`config.mk`:
```
export PLATFORM = asap7
export DESIGN_NAME = piso_serializer_flat
export DESIGN_NICKNAME = d
export VERILOG_FILES = /design/src/rtl/piso_serializer_if.sv /design/src/rtl/piso_serializer.sv /design/src/flat_wrapper.sv
export SDC_FILE = /design/constraint.sdc
export NUM_CORES = 1
export LEC_CHECK = 0
export ABC_AREA = 1
export BUFFER_PORTS_ARGS = -buffer_cell BUFx2_ASAP7_75t_R
export CORE_MARGIN = 0.5
export CORE_UTILIZATION = 25
export CORNER = BC
export CTS_CLUSTER_SIZE = 40
export DETAILED_ROUTE_END_ITERATION = 16
export MAX_ROUTING_LAYER = M5
export PLACE_DENSITY_LB_ADDON = 0.05
export SYNTH_ARGS = -nofsm -noshare
export SYNTH_HDL_FRONTEND = slang
export SYNTH_SLANG_ARGS = --single-unit
```
`constraint.sdc`:
```
# times in ps, capacitances in fF
create_clock -name clk -period 655 [get_ports clk]
set_clock_uncertainty 20 [all_clocks]
set_input_delay 32.75 -clock clk [delete_from_list [all_inputs] [get_ports clk]]
set_output_delay 32.75 -clock clk [all_outputs]
set_load 5 [all_outputs]
```
`src/rtl/piso_serializer_if.sv`:
```
// Word-in / bit-out bus of the PISO serializer.
//   master : upstream word producer (drives data_in/data_valid, observes the rest)
//   slave  : the serializer itself
// Signals: data_in, data_valid, data_ready, serial_out, serial_valid,
//          frame_start, busy, bit_index ($clog2(DATA_WIDTH+1) bits).
interface piso_serializer_if #(
  parameter int unsigned DATA_WIDTH = 32
);
  localparam int unsigned BW = $clog2(DATA_WIDTH + 1);

  logic [DATA_WIDTH-1:0] data_in;
  logic                  data_valid;
  logic                  data_ready;
  logic                  serial_out;
  logic                  serial_valid;
  logic                  frame_start;
  logic                  busy;
  logic [BW-1:0]         bit_index;

  modport master (
    output data_in, data_valid,
    input  data_ready, serial_out, serial_valid, frame_start, busy, bit_index
  );

  modport slave (
    input  data_in, data_valid,
    output data_ready, serial_out, serial_valid, frame_start, busy, bit_index
  );
endinterface

```
`src/rtl/piso_serializer.sv`:
```
// Parallel-in serial-out serializer with a one-word holding register so that
// frames can be emitted back-to-back without an idle cycle.
// Ports:
//   clk    : rising-edge clock
//   reset  : asynchronous active-high reset
//   bus    : piso_serializer_if.slave (word handshake in, serial bit stream out)
// Parameters:
//   DATA_WIDTH : bits per word (>= 2)
//   LSB_FIRST  : 1 -> bit 0 leaves first, 0 -> bit DATA_WIDTH-1 leaves first
// Build option:
//   PISO_PARITY_EN : append one even-parity bit (XOR of the word) to each frame
module piso_serializer #(
  parameter int unsigned DATA_WIDTH = 32,
  parameter bit          LSB_FIRST  = 1'b1
) (
  input  logic             clk,
  input  logic             reset,
  piso_serializer_if.slave bus
);
  localparam int unsigned   BW       = $clog2(DATA_WIDTH + 1);
  localparam logic [BW-1:0] LAST_IDX = BW'(DATA_WIDTH - 1);

`ifdef PISO_PARITY_EN
  typedef enum logic [1:0] {IDLE = 2'd0, SHIFT = 2'd1, PARITY = 2'd2} state_t;
`else
  typedef enum logic [1:0] {IDLE = 2'd0, SHIFT = 2'd1} state_t;
`endif

  state_t                state;
  logic [DATA_WIDTH-1:0] shreg;
  logic [DATA_WIDTH-1:0] hold;
  logic                  hold_full;
  logic [BW-1:0]         bit_cnt;
  logic                  serial_out_q;
  logic                  serial_valid_q;
  logic                  frame_start_q;
  logic                  busy_q;
`ifdef PISO_PARITY_EN
  logic                  parity_q;
`endif

  logic                  accept;
  logic                  finishing;
  logic                  shifter_free;
  logic                  load_hold;
  logic                  load_direct;
  logic                  to_hold;
  logic                  do_load;
  logic [DATA_WIDTH-1:0] load_word;

  // Bit that leaves first from a (remaining) word.
  function automatic logic first_bit(input logic [DATA_WIDTH-1:0] w);
    return LSB_FIRST ? w[0] : w[DATA_WIDTH-1];
  endfunction

  // Drop the bit just emitted so the next one sits at the output end.
  function automatic logic [DATA_WIDTH-1:0] advance(input logic [DATA_WIDTH-1:0] w);
    return LSB_FIRST ? (w >> 1) : (w << 1);
  endfunction

  assign accept = bus.data_valid && !hold_full;

  // Shifter frees up on this edge when the frame's final bit is on the wire.
`ifdef PISO_PARITY_EN
  assign finishing = (state == PARITY);
`else
  assign finishing = (state == SHIFT) && (bit_cnt == LAST_IDX);
`endif

  // Load routing: hold has priority; a fresh word bypasses hold only when
  // the shifter frees up and hold is empty, otherwise it parks in hold.
  assign shifter_free = (state == IDLE) || finishing;
  assign load_hold    = shifter_free && hold_full;
  assign load_direct  = shifter_free && !hold_full && accept;
  assign to_hold      = accept && !shifter_free;
  assign do_load      = load_hold || load_direct;
  assign load_word    = load_hold ? hold : bus.data_in;

  // Frame FSM, shifter and holding register.
  always_ff @(posedge clk or posedge reset) begin
    if (reset) begin
      state          <= IDLE;
      shreg          <= '0;
      hold           <= '0;
      hold_full      <= 1'b0;
      bit_cnt        <= '0;
      serial_out_q   <= 1'b0;
      serial_valid_q <= 1'b0;
      frame_start_q  <= 1'b0;
      busy_q         <= 1'b0;
`ifdef PISO_PARITY_EN
      parity_q       <= 1'b0;
`endif
    end else begin
      if (load_hold) begin
        hold_full <= 1'b0;
      end else if (to_hold) begin
        hold      <= bus.data_in;
        hold_full <= 1'b1;
      end

      if (do_load) begin
        state          <= SHIFT;
        shreg          <= advance(load_word);
        serial_out_q   <= first_bit(load_word);
        serial_valid_q <= 1'b1;
        frame_start_q  <= 1'b1;
        bit_cnt        <= '0;
        busy_q         <= 1'b1;
`ifdef PISO_PARITY_EN
        parity_q       <= ^load_word;
`endif
      end else begin
        case (state)
          SHIFT: begin
            if (bit_cnt == LAST_IDX) begin
`ifdef PISO_PARITY_EN
              state          <= PARITY;
              serial_out_q   <= parity_q;
              bit_cnt        <= BW'(DATA_WIDTH);
              frame_start_q  <= 1'b0;
              busy_q         <= 1'b1;
`else
              state          <= IDLE;
              serial_out_q   <= 1'b0;
              serial_valid_q <= 1'b0;
              frame_start_q  <= 1'b0;
              bit_cnt        <= '0;
              busy_q         <= 1'b0;
`endif
            end else begin
              shreg          <= advance(shreg);
              serial_out_q   <= first_bit(shreg);
              bit_cnt        <= bit_cnt + BW'(1);
              frame_start_q  <= 1'b0;
              busy_q         <= 1'b1;
            end
          end
          default: begin
            // IDLE with nothing to load, or a frame ending with nothing queued.
            state          <= IDLE;
            serial_out_q   <= 1'b0;
            serial_valid_q <= 1'b0;
            frame_start_q  <= 1'b0;
            bit_cnt        <= '0;
            busy_q         <= 1'b0;
          end
        endcase
      end
    end
  end

  assign bus.data_ready   = ~hold_full;
  assign bus.serial_out   = serial_out_q;
  assign bus.serial_valid = serial_valid_q;
  assign bus.frame_start  = frame_start_q;
  assign bus.busy         = busy_q;
  assign bus.bit_index    = bit_cnt;
endmodule
```
`src/flat_wrapper.sv`:
```
// flat-port wrapper written by rule: the top's interface ports become plain ports
module piso_serializer_flat 
#(
  parameter int unsigned DATA_WIDTH = 32,
  parameter bit          LSB_FIRST  = 1'b1
)
  (clk, reset, bus_data_in, bus_data_valid, bus_data_ready, bus_serial_out, bus_serial_valid, bus_frame_start, bus_busy, bus_bit_index);
  piso_serializer_if #(.DATA_WIDTH(DATA_WIDTH)) bus_i ();
  input  logic clk;
  input  logic reset;
  input wire logic [$bits(bus_i.data_in)-1:0] bus_data_in;
  input wire logic [$bits(bus_i.data_valid)-1:0] bus_data_valid;
  output wire logic [$bits(bus_i.data_ready)-1:0] bus_data_ready;
  output wire logic [$bits(bus_i.serial_out)-1:0] bus_serial_out;
  output wire logic [$bits(bus_i.serial_valid)-1:0] bus_serial_valid;
  output wire logic [$bits(bus_i.frame_start)-1:0] bus_frame_start;
  output wire logic [$bits(bus_i.busy)-1:0] bus_busy;
  output wire logic [$bits(bus_i.bit_index)-1:0] bus_bit_index;
  assign bus_i.data_in = bus_data_in;
  assign bus_i.data_valid = bus_data_valid;
  assign bus_data_ready = bus_i.data_ready;
  assign bus_serial_out = bus_i.serial_out;
  assign bus_serial_valid = bus_i.serial_valid;
  assign bus_frame_start = bus_i.frame_start;
  assign bus_busy = bus_i.busy;
  assign bus_bit_index = bus_i.bit_index;
  piso_serializer #(.DATA_WIDTH(DATA_WIDTH), .LSB_FIRST(LSB_FIRST)) u_core (.clk(clk), .reset(reset), .bus(bus_i));
endmodule
```
==> metrics.md, run 1 <==
| Metric | Value |
|---|---|
| Post-CTS resize count | `0` |
| Share of the clock period used by the worst path | `56.0%` |
| Global-route wire length before repair | `1.99 mm` |
| Classification of the worst-slack hold path | `input port to flop` |
| Pin count of the biggest net entering global routing | `57` |
| Clock tree sinks | `74` |
| Number of instances in the synthesized netlist | `~460` |
| Worst max-slew margin expressed relative to the limit | `36.7%` |
| Detailed Place HPWL | `800 um` |
| Number of synthesis warnings | `1` |
| Number of buffers inserted to repair setup after CTS | `0` |
| Unrepaired setup endpoints after global routing | `no` |
| Starting DRC count in detailed routing | `49` |
| Synth top area cells | `DFFASRHQNx1_ASAP7_75t_R 46%, OAI21x1_ASAP7_75t_R 13%, NOR2x1_ASAP7_75t_R 8.8%` |
| Initial core utilization | `about a quarter` |
| Critical Path Source Type | `flop` |
| Drt first pass iters | `2` |
| Latest clock arrival within the worst-skew pair | `between 40 and 50 ps` |
| Via-to-Cell Ratio | `5.42` |
| Final Max Tran Viols | `0` |
| Filler cell count | `1229` |
| Number of port buffers | `between 40 and 50` |
| Part of the Yosys area used for sequential elements | `46.4%` |
| Buffers from clock root to sink, at most | `2` |
| Num CTS Buffers | `9` |
| MaxCap Viol Count | `0` |
| Power after layout | `299 uW` |
| Relative area change from synthesis to final layout | `24.4%` |
| WL per Instance | `1.59 um` |
| Area of the multi-input gates | `roughly 26 um2` |
| Die ar. | `274 um2` |
| Total number of nets in the final design | `660` |
| Chip Height | `roughly 17 um` |
| Outcome | `completed` |
| Data arrival time at the worst-slack endpoint | `380 ps` |
| Worst voltage drop across the vdd grid | `0.000956 V` |
| Via count of the first global-routing pass | `between 4000 and 5000` |
| Final period demand of the worst path | `367 ps` |
| Flip-flop and latch count after synthesis | `74` |
| Fmax | `2.73 GHz` |
| Post-synth design cell area | `~60 um2` |
| Worst-margin pin slew | `about 200 ps` |
| Area leader, netlist | `DFFASRHQNx1_ASAP7_75t_R` |
| Sequential cell area in the final layout | `between 20 and 30 um2` |
| Startpoint-to-endpoint class of the critical path | `flop to flop` |
| Final sum of negative setup slack | `0 ps` |
| DRC viols | `0` |
| Congestion Overflow GR | `0` |
| Die X-Extent | `16.5 um` |
| Number of antenna cells inserted | `0` |
| FP Rows | `57` |
| Total wire length after detailed routing | `1.19 mm` |
| Category of the worst setup path capture point | `flop` |
| Routed via count | `4036` |
| Setup violation total in the final timing report | `0` |
| Cell chosen for the clock root | `BUFx4_ASAP7_75t_R` |
| Required time worst endpoint | `668 ps` |
| # H-tree levels | `3` |
| Mean Syn Cell Area | `between 0.1 and 0.15 um2` |
| Ratio of cells with drive above 1 in the final layout | `between 20 and 25%` |
| Power Density | `between 3000 and 4000 nW/um2` |
| Core area | `239 um2` |
| Area share of the largest cell type after synthesis | `46.4%` |
| Antenna violation net count after detailed routing | `0` |
| Count of different cell masters after synthesis | `20` |
| Critical path peak fanout | `30` |
| GRT Util Overall | `~7.4%` |
| Clock transition time at the flip-flop clock pins of the worst setup and hold paths | `19 ps` |
| IO Count | `46` |
| Static leakage | `35.6 nW` |
| Final Hold Fails | `0` |
| TritonCTS clock tree | `done` |
| Placer's final routability congestion estimate | `0.556` |
-- layer usage --
metal	track usage (%)	routed length, um	share of wire, %
M4	1.11	34	2.9
M5	1.94	30	2.5
M7	-	0	0
M2	13.9	560	47
M6	-	0	0
M3	10.9	561	47
-- layout by cell type, fill, tap and decap left out, types with 3 or more instances in the layout --
| cell | n |
|---|---|
| BUFx2_ASAP7_75t_R | 102 |
| INVx1_ASAP7_75t_R | 97 |
| DFFASRHQNx1_ASAP7_75t_R | 74 |
| TIEHIx1_ASAP7_75t_R | 74 |
| OAI21x1_ASAP7_75t_R | 65 |
| NOR2x1_ASAP7_75t_R | 61 |
| NAND2x1_ASAP7_75t_R | 47 |
| AOI21x1_ASAP7_75t_R | 33 |
| AO21x1_ASAP7_75t_R | 29 |
| BUFx4_ASAP7_75t_R | 9 |
| OA21x2_ASAP7_75t_R | 8 |
| AND3x1_ASAP7_75t_R | 4 |
| INVx2_ASAP7_75t_R | 3 |
| AND2x2_ASAP7_75t_R | 3 |
| BUFx12_ASAP7_75t_R | 3 |
| BUFx3_ASAP7_75t_R | 3 |
-- worst max-delay path, stage by stage, from the launching register on --
cell	delay (ps)
DFFASRHQNx1_ASAP7_75t_R	64
AOI21x1_ASAP7_75t_R	43
BUFx12f_ASAP7_75t_R	28
AOI21x1_ASAP7_75t_R	40
BUFx12_ASAP7_75t_R	36
AND2x2_ASAP7_75t_R	69
INVx1_ASAP7_75t_R	31
OAI22x1_ASAP7_75t_R	13
-- worst paths after layout --
kind,startpoint,to,slack [ps],depth (start not counted)
setup / recovery,u_core.state[0],u_core.bus.serial_out,288,7
hold / removal,bus_data_in[19],u_core.hold[19],2,5
setup reg to reg,u_core.state[0],u_core.bus.serial_out,288,7
hold reg to reg,u_core.shreg[0],u_core.bus.serial_out,19,1
max in group asynchronous,reset,u_core.hold[24],527,6
min in group asynchronous,reset,u_core.bus.bit_index[5],4,5
-- flip-flops by register name, summed over array words and instances, names as in the netlist --
name	cells
u_core.hold	32
u_core.shreg	31
u_core.bus.bit_index	6
u_core.bus.busy	1
u_core.bus.frame_start	1
u_core.bus.serial_out	1
u_core.hold_full	1
u_core.state	1
-- Yosys cell counts (all sizes together) --
cell type and instances:
OA21 8, AO21 29, OR4 2, DFFASRHQN 74
OR2 2, AOI21 33, NOR2 61, OAI22 2
BUF 24, TIEHI 1, INV 100, AND2 3
NOR3 1, AND3 4, NAND2 49, OAI21 65
-- power by group --
part,internal (mW),switching (mW),leakage [nW]
Clock,0.0645,0.0635,1.50
Combinational,0.0180,0.0228,26.0
Sequential,0.127,0.00314,8.14
-- logic make-up (layout without fill, tap and decap cells) --
kind of cell    after synthesis  count (layout)  synth area share [%]
other cells                   1              74                0.0724
simple gates                122             122                  18.0
compound gates              137             137                  24.9
buf+inv                     124             223                  10.6
flops                        74              74                  46.4
-- stage by stage --
stage	setup slack, ps	hold slack [ps]	util, %	instance area (um2)	cells
3_3_place_gp	206	20.1	28.7	68.5	669
4_1_cts	285	0.218	31.5	75.2	744
5_1_grt	272	0.121	31.5	75.2	744
3_5_place_dp	287	19.9	29.0	69.2	672
2_1_floorplan	415	17.6	-	63.6	531
6_report	288	1.80	31.5	75.2	744
-- final cells by class --
cell class	count	share of cell area, %
Multi-Input combinational cell	259	34.5
Clock buffer	13	2.17
Clock inverter	3	0.310
Sequential cell	74	37.3
Inverter	100	5.88
Tap cell	114	4.42
Tie cell	74	4.30
Timing Repair Buffer	107	11.1
-- timing repair --
item,in CTS,in global routing
hold buffers,56,0
endpoints found under the hold margin,82,0
setup endpoints to repair,0,0
(Power assumes the default switching activity.)
==> run 2: changes to the inputs <==
--- a/config.mk
+++ b/config.mk
@@ -5,7 +5,7 @@
 export SDC_FILE = /design/constraint.sdc
 export NUM_CORES = 1
 export LEC_CHECK = 0
-export ABC_AREA = 1
+export ABC_AREA = 0
 export BUFFER_PORTS_ARGS = -buffer_cell BUFx2_ASAP7_75t_R
 export CORE_MARGIN = 0.5
 export CORE_UTILIZATION = 25
==> constraint.sdc (replaced) <==
# times in ps, capacitances in fF
create_clock -name clk -period 340 [get_ports clk]
set_clock_uncertainty 20 [all_clocks]
set_input_delay 17 -clock clk [delete_from_list [all_inputs] [get_ports clk]]
set_output_delay 17 -clock clk [all_outputs]
set_load 5 [all_outputs]
==> metrics.md, run 2 <==
| Metric | Value |
|---|---|
| Top cell family by delay on the critical path | `simple AND/OR/NAND/NOR gates` |
| Internal power consumption | `540 uW (+160%)` |
| Category of the worst setup path capture point | `flop` |
| Drt first pass iters | `2 (unchanged)` |
| Cell chosen for the clock root | `BUFx4_ASAP7_75t_R` |
| Initial core utilization | `25.2% (-0.16 points)` |
| Starting DRC count in detailed routing | `83 (+69%)` |
| Final period demand of the worst path | `273 ps (-94.3 ps)` |
| Cells along the critical path | `NAND2x1, BUFx3, NOR2x1, BUFx2, AO221x1, AOI21x1` |
| Startpoint-to-endpoint class of the critical path | `flop to flop` |
| Die X-Extent | `15.6 um (-5.5%)` |
| DRC viols | `0 (unchanged)` |
| Core area | `213 um2 (-11%)` |
| Number of instances in the synthesized netlist | `343 (-25%)` |
| Sequential cell area in the final layout | `28.1 um2 (unchanged)` |
| Part of the Yosys area used for sequential elements | `52.4% (+6.0 points)` |
| Post-CTS resize count | `0 (unchanged)` |
| Number of port buffers | `45 (unchanged)` |
| WL per Instance | `1.87 um (+18%)` |
| Unrepaired setup endpoints after global routing | `no` |
| Flip-flop and latch count after synthesis | `74 (unchanged)` |
| Area leader, netlist | `DFFASRHQNx1_ASAP7_75t_R` |
| Critical Path Max Stage Delay | `74 ps (+5 ps)` |
| Final Hold Fails | `0 (unchanged)` |
| Classification of the worst-slack hold path | `input port to asynchronous set/reset pin` |
| Number of gates on the worst path with buffers counted | `6 (-1)` |
| Die ar. | `244 um2 (-11%)` |
| Worst max-slew margin expressed relative to the limit | `64.9% (+28 points)` |
| Filler cell count | `1127 (-8.3%)` |
| Placer's final routability congestion estimate | `0.560 (+0.66%)` |
| Mean Syn Cell Area | `0.156 um2 (+18%)` |
| Commonest non-fill, non-tap cell in the layout | `BUFx2_ASAP7_75t_R` |
| Proportion of synthesized flip-flops having asynchronous set or reset | `100% (unchanged)` |
| Flip-flop count of the largest register, all copies and words added | `32 (unchanged)` |
| Outcome | `completed` |
| Data arrival time at the worst-slack endpoint | `286 ps (-94 ps)` |
| Logic gate share of total power | `21.5% (+7.8 points)` |
| Area of the multi-input gates | `21.5 um2 (-17%)` |
| Critical path peak fanout | `13 (-57%)` |
| Static leakage | `35.1 nW (-1.6%)` |
| Power Density | `9890 nW/um2 (+150%)` |
| Clock transition time at the flip-flop clock pins of the worst setup and hold paths | `18 ps (-2 ps)` |
| Via-to-Cell Ratio | `5.96 (+9.8%)` |
| Register with the most flip-flops | `u_core.hold` |
| Most used flip-flop cell after synthesis | `DFFASRHQNx1_ASAP7_75t_R` |
| Area share of the largest cell type after synthesis | `52.4% (+6.0 points)` |
| Buffers from clock root to sink, at most | `2 (unchanged)` |
| Final sum of negative setup slack | `0 ps (unchanged)` |
| Antenna violation net count after detailed routing | `0 (unchanged)` |
| Number of cells traversed by the worst register-to-register path | `6 (-1)` |
| # H-tree levels | `3 (unchanged)` |
| Clock group share of total power | `36.7% (-6.1 points)` |
| Total wire length after detailed routing | `1.33 mm (+12%)` |
| Via count of the first global-routing pass | `3955 (-2.6%)` |
| Leading cell types in the layout, fill and taps excluded | `189 x BUFx2_ASAP7_75t_R, 74 x DFFASRHQNx1_ASAP7_75t_R, 74 x TIEHIx1_ASAP7_75t_R` |
| Most common library cells after synthesis | `74 x DFFASRHQNx1_ASAP7_75t_R, 43 x INVx1_ASAP7_75t_R, 30 x AO221x1_ASAP7_75t_R` |
| Setup violation total in the final timing report | `0 (unchanged)` |
| Most used standard cell by instance count after synthesis | `DFFASRHQNx1_ASAP7_75t_R` |
| Share of the clock period used by the worst path | `80.2% (+24 points)` |
| GRT Util Overall | `8.80% (+1.4 points)` |
| Ratio of cells with drive above 1 in the final layout | `45.6% (+23 points)` |
| Worst-margin pin slew | `112 ps (-90.1 ps)` |
| FP Rows | `54 (-5.3%)` |
| Critical Path Source Type | `flop` |
| Sw Ratio | `26.7% (-3.2 points)` |
| Number of antenna cells inserted | `0 (unchanged)` |
| Num CTS Buffers | `9 (unchanged)` |
| Worst voltage drop across the vdd grid | `0.00213 V (+120%)` |
| Fmax | `3.67 GHz (+35%)` |
| Pin count of the biggest net entering global routing | `80 (+40%)` |
| Latest clock arrival within the worst-skew pair | `47 ps (about the same)` |
| CP max stage cell | `DFFASRHQNx1_ASAP7_75t_R` |
| Relative area change from synthesis to final layout | `39.1%` |
| Chip Height | `15.6 um (-5.5%)` |
| Global-route wire length before repair | `2.04 mm (+2.9%)` |
| MaxCap Viol Count | `0 (unchanged)` |
| Net Sw Power | `197 uW (+120%)` |
| Synth top area cells | `DFFASRHQNx1_ASAP7_75t_R 52%, AO221x1_ASAP7_75t_R 8.2%, OA21x2_ASAP7_75t_R 5.5%` |
| Total number of nets in the final design | `633 (-4.1%)` |
| Post-synth design cell area | `53.5 um2 (-11%)` |
| Clock tree sinks | `74 (unchanged)` |
| Count of different cell masters after synthesis | `24 (+20%)` |
| Congestion Overflow GR | `0 (unchanged)` |
| Final hold slack | `1.57 ps (-0.234 ps)` |
| Routed via count | `4235 (+4.9%)` |
| TritonCTS clock tree | `done` |
| Number of synthesis warnings | `1 (unchanged)` |
| Count of buffer and inverter cells on the critical path | `2 (-1)` |
| Power share of the sequential group | `41.8% (-1.7 points)` |
| Detailed Place HPWL | `747 um (-6.5%)` |
| Required time worst endpoint | `354 ps (-315 ps)` |
| IO Count | `46 (unchanged)` |
| Final Max Tran Viols | `0 (unchanged)` |
[run 2: power groups by stage]
stage	Combinational, mW	Clock, mW	Sequential, mW
4_1_cts	0.151	0.277	0.308
6_report	0.158	0.270	0.308
3_5_place_dp	0.112	0	0.315
2_1_floorplan	0.0932	0	0.314
5_1_grt	0.167	0.287	0.309
3_3_place_gp	0.112	0	0.315
[run 2: what timing repair did]
action / CTS / global route
hold buffers: 115 / 28
hold endpoints to repair: 92 / 51
setup buffers: 0 / 0
[run 2: routing by layer]
layer,vias up,wire length [um],track usage (%)
M5,0,32,2.29
M3,125,636,13.1
M7,-,0,-
M6,0,0,-
M4,39,48,1.34
M2,2457,615,16.4
M1,1614,-,-
[run 2: cell families after synthesis]
family                 synth area share [%]
AND/OR/NAND/NOR                        13.7
flip-flops                             52.4
other                                0.0817
AO/OA/AOI/OAI                          25.8
XOR/XNOR                              0.599
buffers and inverters                  7.41
[run 2: worst reg2reg max path: stages, from the launching register on]
cell and delay (ps):
DFFASRHQNx1_ASAP7_75t_R 74, NAND2x1_ASAP7_75t_R 72, BUFx3_ASAP7_75t_R 33, NOR2x1_ASAP7_75t_R 12, BUFx2_ASAP7_75t_R 15, AO221x1_ASAP7_75t_R 23, AOI21x1_ASAP7_75t_R 9
[run 2: area by class of cell]
class	instances	area share [%]
Tap cell	108	4.23
Inverter	43	2.54
Tie cell	74	4.35
Multi-Input combinational cell	200	28.8
Timing Repair Buffer	196	19.6
Clock buffer	16	2.82
Sequential cell	74	37.7
[run 2: per-stage QoR]
stage | setup slack, ps | area, um2 | total power [mW] | cells | util, %
2_1_floorplan | 132 | 56.7 | 0.407 | 416 | -
3_3_place_gp | 83.1 | 62.0 | 0.427 | 552 | 29.1
3_5_place_dp | 77.7 | 62.0 | 0.427 | 552 | 29.1
4_1_cts | 66.8 | 72.4 | 0.736 | 683 | 34.1
5_1_grt | 56.4 | 74.5 | 0.763 | 711 | 35.0
6_report | 67.5 | 74.5 | 0.736 | 711 | 35.0
[run 2: worst paths after layout]
| path | startpoint | endpoint | slack [ps] |
|---|---|---|---|
| max in group asynchronous | reset | u_core.hold[26] | 257 |
| setup / recovery | u_core.hold_full | u_core.shreg[26] | 67 |
| hold / removal | reset | u_core.hold[12] | 2 |
| min in group clk | bus_data_in[25] | u_core.hold[25] | 2 |
| setup reg to reg | u_core.hold_full | u_core.shreg[26] | 67 |
| hold reg to reg | u_core.shreg[9] | u_core.shreg[8] | 27 |
==> run 3: changes to the inputs <==
==> constraint.sdc (replaced) <==
# times in ps, capacitances in fF
create_clock -name clk -period 225 [get_ports clk]
set_clock_uncertainty 20 [all_clocks]
set_input_delay 11.25 -clock clk [delete_from_list [all_inputs] [get_ports clk]]
set_output_delay 11.25 -clock clk [all_outputs]
set_load 5 [all_outputs]
==> metrics.md, run 3 (same netlist as run 2, synthesis figures left out) <==
| Metric | Value |
|---|---|
| Worst reg2reg path startpoint | `u_core.bus.bit_index[3]` |
| Classification of the worst-slack hold path | `input port to flop` |
| Chip Height | `15.6 um (unchanged)` |
| Data arrival time at the worst-slack endpoint | `251 ps (-35 ps)` |
| Post-CTS resize count | `0 (unchanged)` |
| Required time worst endpoint | `250 ps (-103 ps)` |
| Power Density | `13500 nW/um2 (+37%)` |
| MaxCap Viol Count | `0 (unchanged)` |
| WL per Instance | `1.82 um (-2.8%)` |
| Startpoint of the worst hold path | `bus_data_in[19]` |
| Core area | `213 um2 (unchanged)` |
| Die X-Extent | `15.6 um (unchanged)` |
| Die ar. | `244 um2 (unchanged)` |
| Static leakage | `36.6 nW (+4.5%)` |
| Worst flop-to-flop path endpoint | `u_core.hold[3]` |
| Net Sw Power | `315 uW (+60%)` |
| Critical Path Max Stage Delay | `49 ps (-25 ps)` |
| Top cell family by delay on the critical path | `compound AO/OA/AOI/OAI gates` |
| Worst max-slew margin expressed relative to the limit | `72.0% (+7.1 points)` |
| Startpoint-to-endpoint class of the critical path | `flop to flop` |
| Violations in the final reports | `negative setup slack` |
| Worst hold path depth | `7` |
| Placer's final routability congestion estimate | `0.545 (-2.7%)` |
| Setup violation total in the final timing report | `2 (+2)` |
| Clock group share of total power | `31.1% (-5.6 points)` |
| DRC viols | `0 (unchanged)` |
| CP max stage cell | `DFFASRHQNx1_ASAP7_75t_R` |
| Total wire length after detailed routing | `1.31 mm (-1.8%)` |
| Power share of the sequential group | `45.9% (+4.1 points)` |
| Num CTS Buffers | `9 (unchanged)` |
| Number of port buffers | `45 (unchanged)` |
| Final period demand of the worst path | `226 ps (-46.8 ps)` |
| FF-to-FF setup slack | `-0.7 ps (-68 ps)` |
| Critical Path Source Type | `flop` |
| Terminating pin of the worst hold path | `u_core.hold[19]` |
| Leading cell types in the layout, fill and taps excluded | `181 x BUFx2_ASAP7_75t_R, 74 x DFFASRHQNx1_ASAP7_75t_R, 74 x TIEHIx1_ASAP7_75t_R` |
| Number of cells traversed by the worst register-to-register path | `6 (unchanged)` |
| Worst-margin pin slew | `89.7 ps (-22.7 ps)` |
| Routed via count | `4288 (+1.3%)` |
| GRT Util Overall | `8.91% (+0.11 points)` |
| Placement-stage worst setup slack | `14.7 ps (-63.0 ps)` |
| Clock tree sinks | `74 (unchanged)` |
| Pin count of the biggest net entering global routing | `46 (-43%)` |
| Clock transition time at the flip-flop clock pins of the worst setup and hold paths | `20 ps (+2 ps)` |
| Ratio of cells with drive above 1 in the final layout | `46.2% (+0.62 points)` |
| Register with the most flip-flops | `u_core.hold` |
| TritonCTS clock tree | `done` |
| # H-tree levels | `3 (unchanged)` |
| Initial core utilization | `25.2% (unchanged)` |
| Via-to-Cell Ratio | `5.97 (+0.26%)` |
| Latest clock arrival within the worst-skew pair | `48 ps (about the same)` |
| Sw Ratio | `31.1% (+4.4 points)` |
| Relative area change from synthesis to final layout | `39.8%` |
| Cells along the critical path | `OR4x1, OA31x2, BUFx6f, AO21x1, OA21x2, BUFx2` |
| Flip-flop count of the largest register, all copies and words added | `32 (unchanged)` |
| Unrepaired setup endpoints after global routing | `no` |
| IO Count | `46 (unchanged)` |
| Final Hold Fails | `0 (unchanged)` |
| Global-route wire length before repair | `2.09 mm (+2.4%)` |
| FP Rows | `54 (unchanged)` |
| Drt first pass iters | `2 (unchanged)` |
| Via count of the first global-routing pass | `4095 (+3.5%)` |
| Internal power consumption | `698 uW (+29%)` |
| Buffers from clock root to sink, at most | `2 (unchanged)` |
| Worst voltage drop across the vdd grid | `0.00301 V (+41%)` |
| Fmax | `4.43 GHz (+21%)` |
| Share of the clock period used by the worst path | `100% (+20 points)` |
| Starting DRC count in detailed routing | `110 (+33%)` |
| Final Max Tran Viols | `0 (unchanged)` |
| Category of the worst setup path capture point | `flop` |
| Cell chosen for the clock root | `BUFx4_ASAP7_75t_R` |
| Number of antenna cells inserted | `0 (unchanged)` |
| Smallest setup slack after layout | `-0.708 ps (-68.2 ps)` |
| Count of buffer and inverter cells on the critical path | `2 (unchanged)` |
| Critical path peak fanout | `34 (+21)` |
| Congestion Overflow GR | `0 (unchanged)` |
| Logic gate share of total power | `23.0% (+1.5 points)` |
| Total number of nets in the final design | `640 (+1.1%)` |
| Outcome | `complete, but fails checks` |
| Antenna violation net count after detailed routing | `0 (unchanged)` |
| Detailed Place HPWL | `810 um (+8.3%)` |
| Commonest non-fill, non-tap cell in the layout | `BUFx2_ASAP7_75t_R` |
| Final sum of negative setup slack | `-0.821 ps (-0.821 ps)` |
-- run 3: cell count changes in the layout (fill, tap and decap cells not counted) --
cell                previous run  this run
BUFx6f_ASAP7_75t_R             3         7
BUFx12_ASAP7_75t_R             1         0
INVx5_ASAP7_75t_R              0         1
BUFx3_ASAP7_75t_R              5        16
INVx4_ASAP7_75t_R              0         2
BUFx8_ASAP7_75t_R              5         0
BUFx2_ASAP7_75t_R            189       181
INVx3_ASAP7_75t_R              0         3
-- run 3: how the worst max path moves through the flow --
stage / startpoint / end / slack (ps) / depth (start not counted)
after floorplan: u_core.hold_full / u_core.shreg[10] / 17 / 5
after global placement: u_core.bus.bit_index[3] / u_core.shreg[15] / 16 / 5
after detailed placement: u_core.bus.bit_index[3] / u_core.shreg[3] / 15 / 5
after CTS: u_core.bus.bit_index[3] / u_core.hold[27] / 6 / 7
after global routing: u_core.bus.bit_index[3] / u_core.hold[15] / 0.5 / 7
final: u_core.bus.bit_index[3] / u_core.hold[3] / -0.7 / 6
-- run 3: per-layer routing --
metal / up-vias / wire length [um] / global-route usage, %
M1: 1628 / - / -
M2: 2499 / 600 / 16.4
M3: 120 / 633 / 13.4
M4: 41 / 41 / 1.35
M5: 0 / 34 / 2.46
M6: 0 / 0 / -
M7: - / 0 / -
-- run 3: final cells by class --
type                       count  area, um2
clock buffer                  10      0.991
tap                          108       3.15
inverter                      43       1.90
clock inverter                 6      0.496
sequential                    74       28.1
fill                        1142        138
multi-input combinational    200       21.5
tie                           74       3.24
timing repair buffer         203       15.5
-- run 3: timing repair --
action,4_1_cts,5_1_grt
setup endpoints to repair,0,4
endpoints found under the hold margin,114,14
hold buffers,117,18
setup buffers,0,0
-- run 3: metrics by stage --
| step | power [mW] | cell area [um2] | util, % | instances | hold WS (ps) |
|---|---|---|---|---|---|
| detailed placement | 0.646 | 63.5 | 29.9 | 567 | 8.28 |
| global route | 1.05 | 74.8 | 35.2 | 718 | 0.188 |
| CTS | 1.02 | 73.5 | 34.6 | 700 | -21.0 |
| floorplan | 0.615 | 56.7 | - | 416 | -3.87 |
| finish | 1.01 | 74.8 | 35.2 | 718 | 3.23 |
| global placement | 0.646 | 63.5 | 29.9 | 567 | 8.53 |
-- run 3: power by group through the flow --
stage               registers, mW  clock network (mW)  logic, mW
floorplan                   0.474                   0      0.141
global placement            0.477                   0      0.170
detailed placement          0.477                   0      0.170
CTS                         0.465               0.325      0.226
global route                0.467               0.341      0.245
finish                      0.465               0.315      0.232
-- run 3: worst reg2reg max path: stages (launching register included) --
cell,delay [ps]
DFFASRHQNx1_ASAP7_75t_R,49
OR4x1_ASAP7_75t_R,33
OA31x2_ASAP7_75t_R,25
BUFx6f_ASAP7_75t_R,21
AO21x1_ASAP7_75t_R,50
OA21x2_ASAP7_75t_R,13
BUFx2_ASAP7_75t_R,13
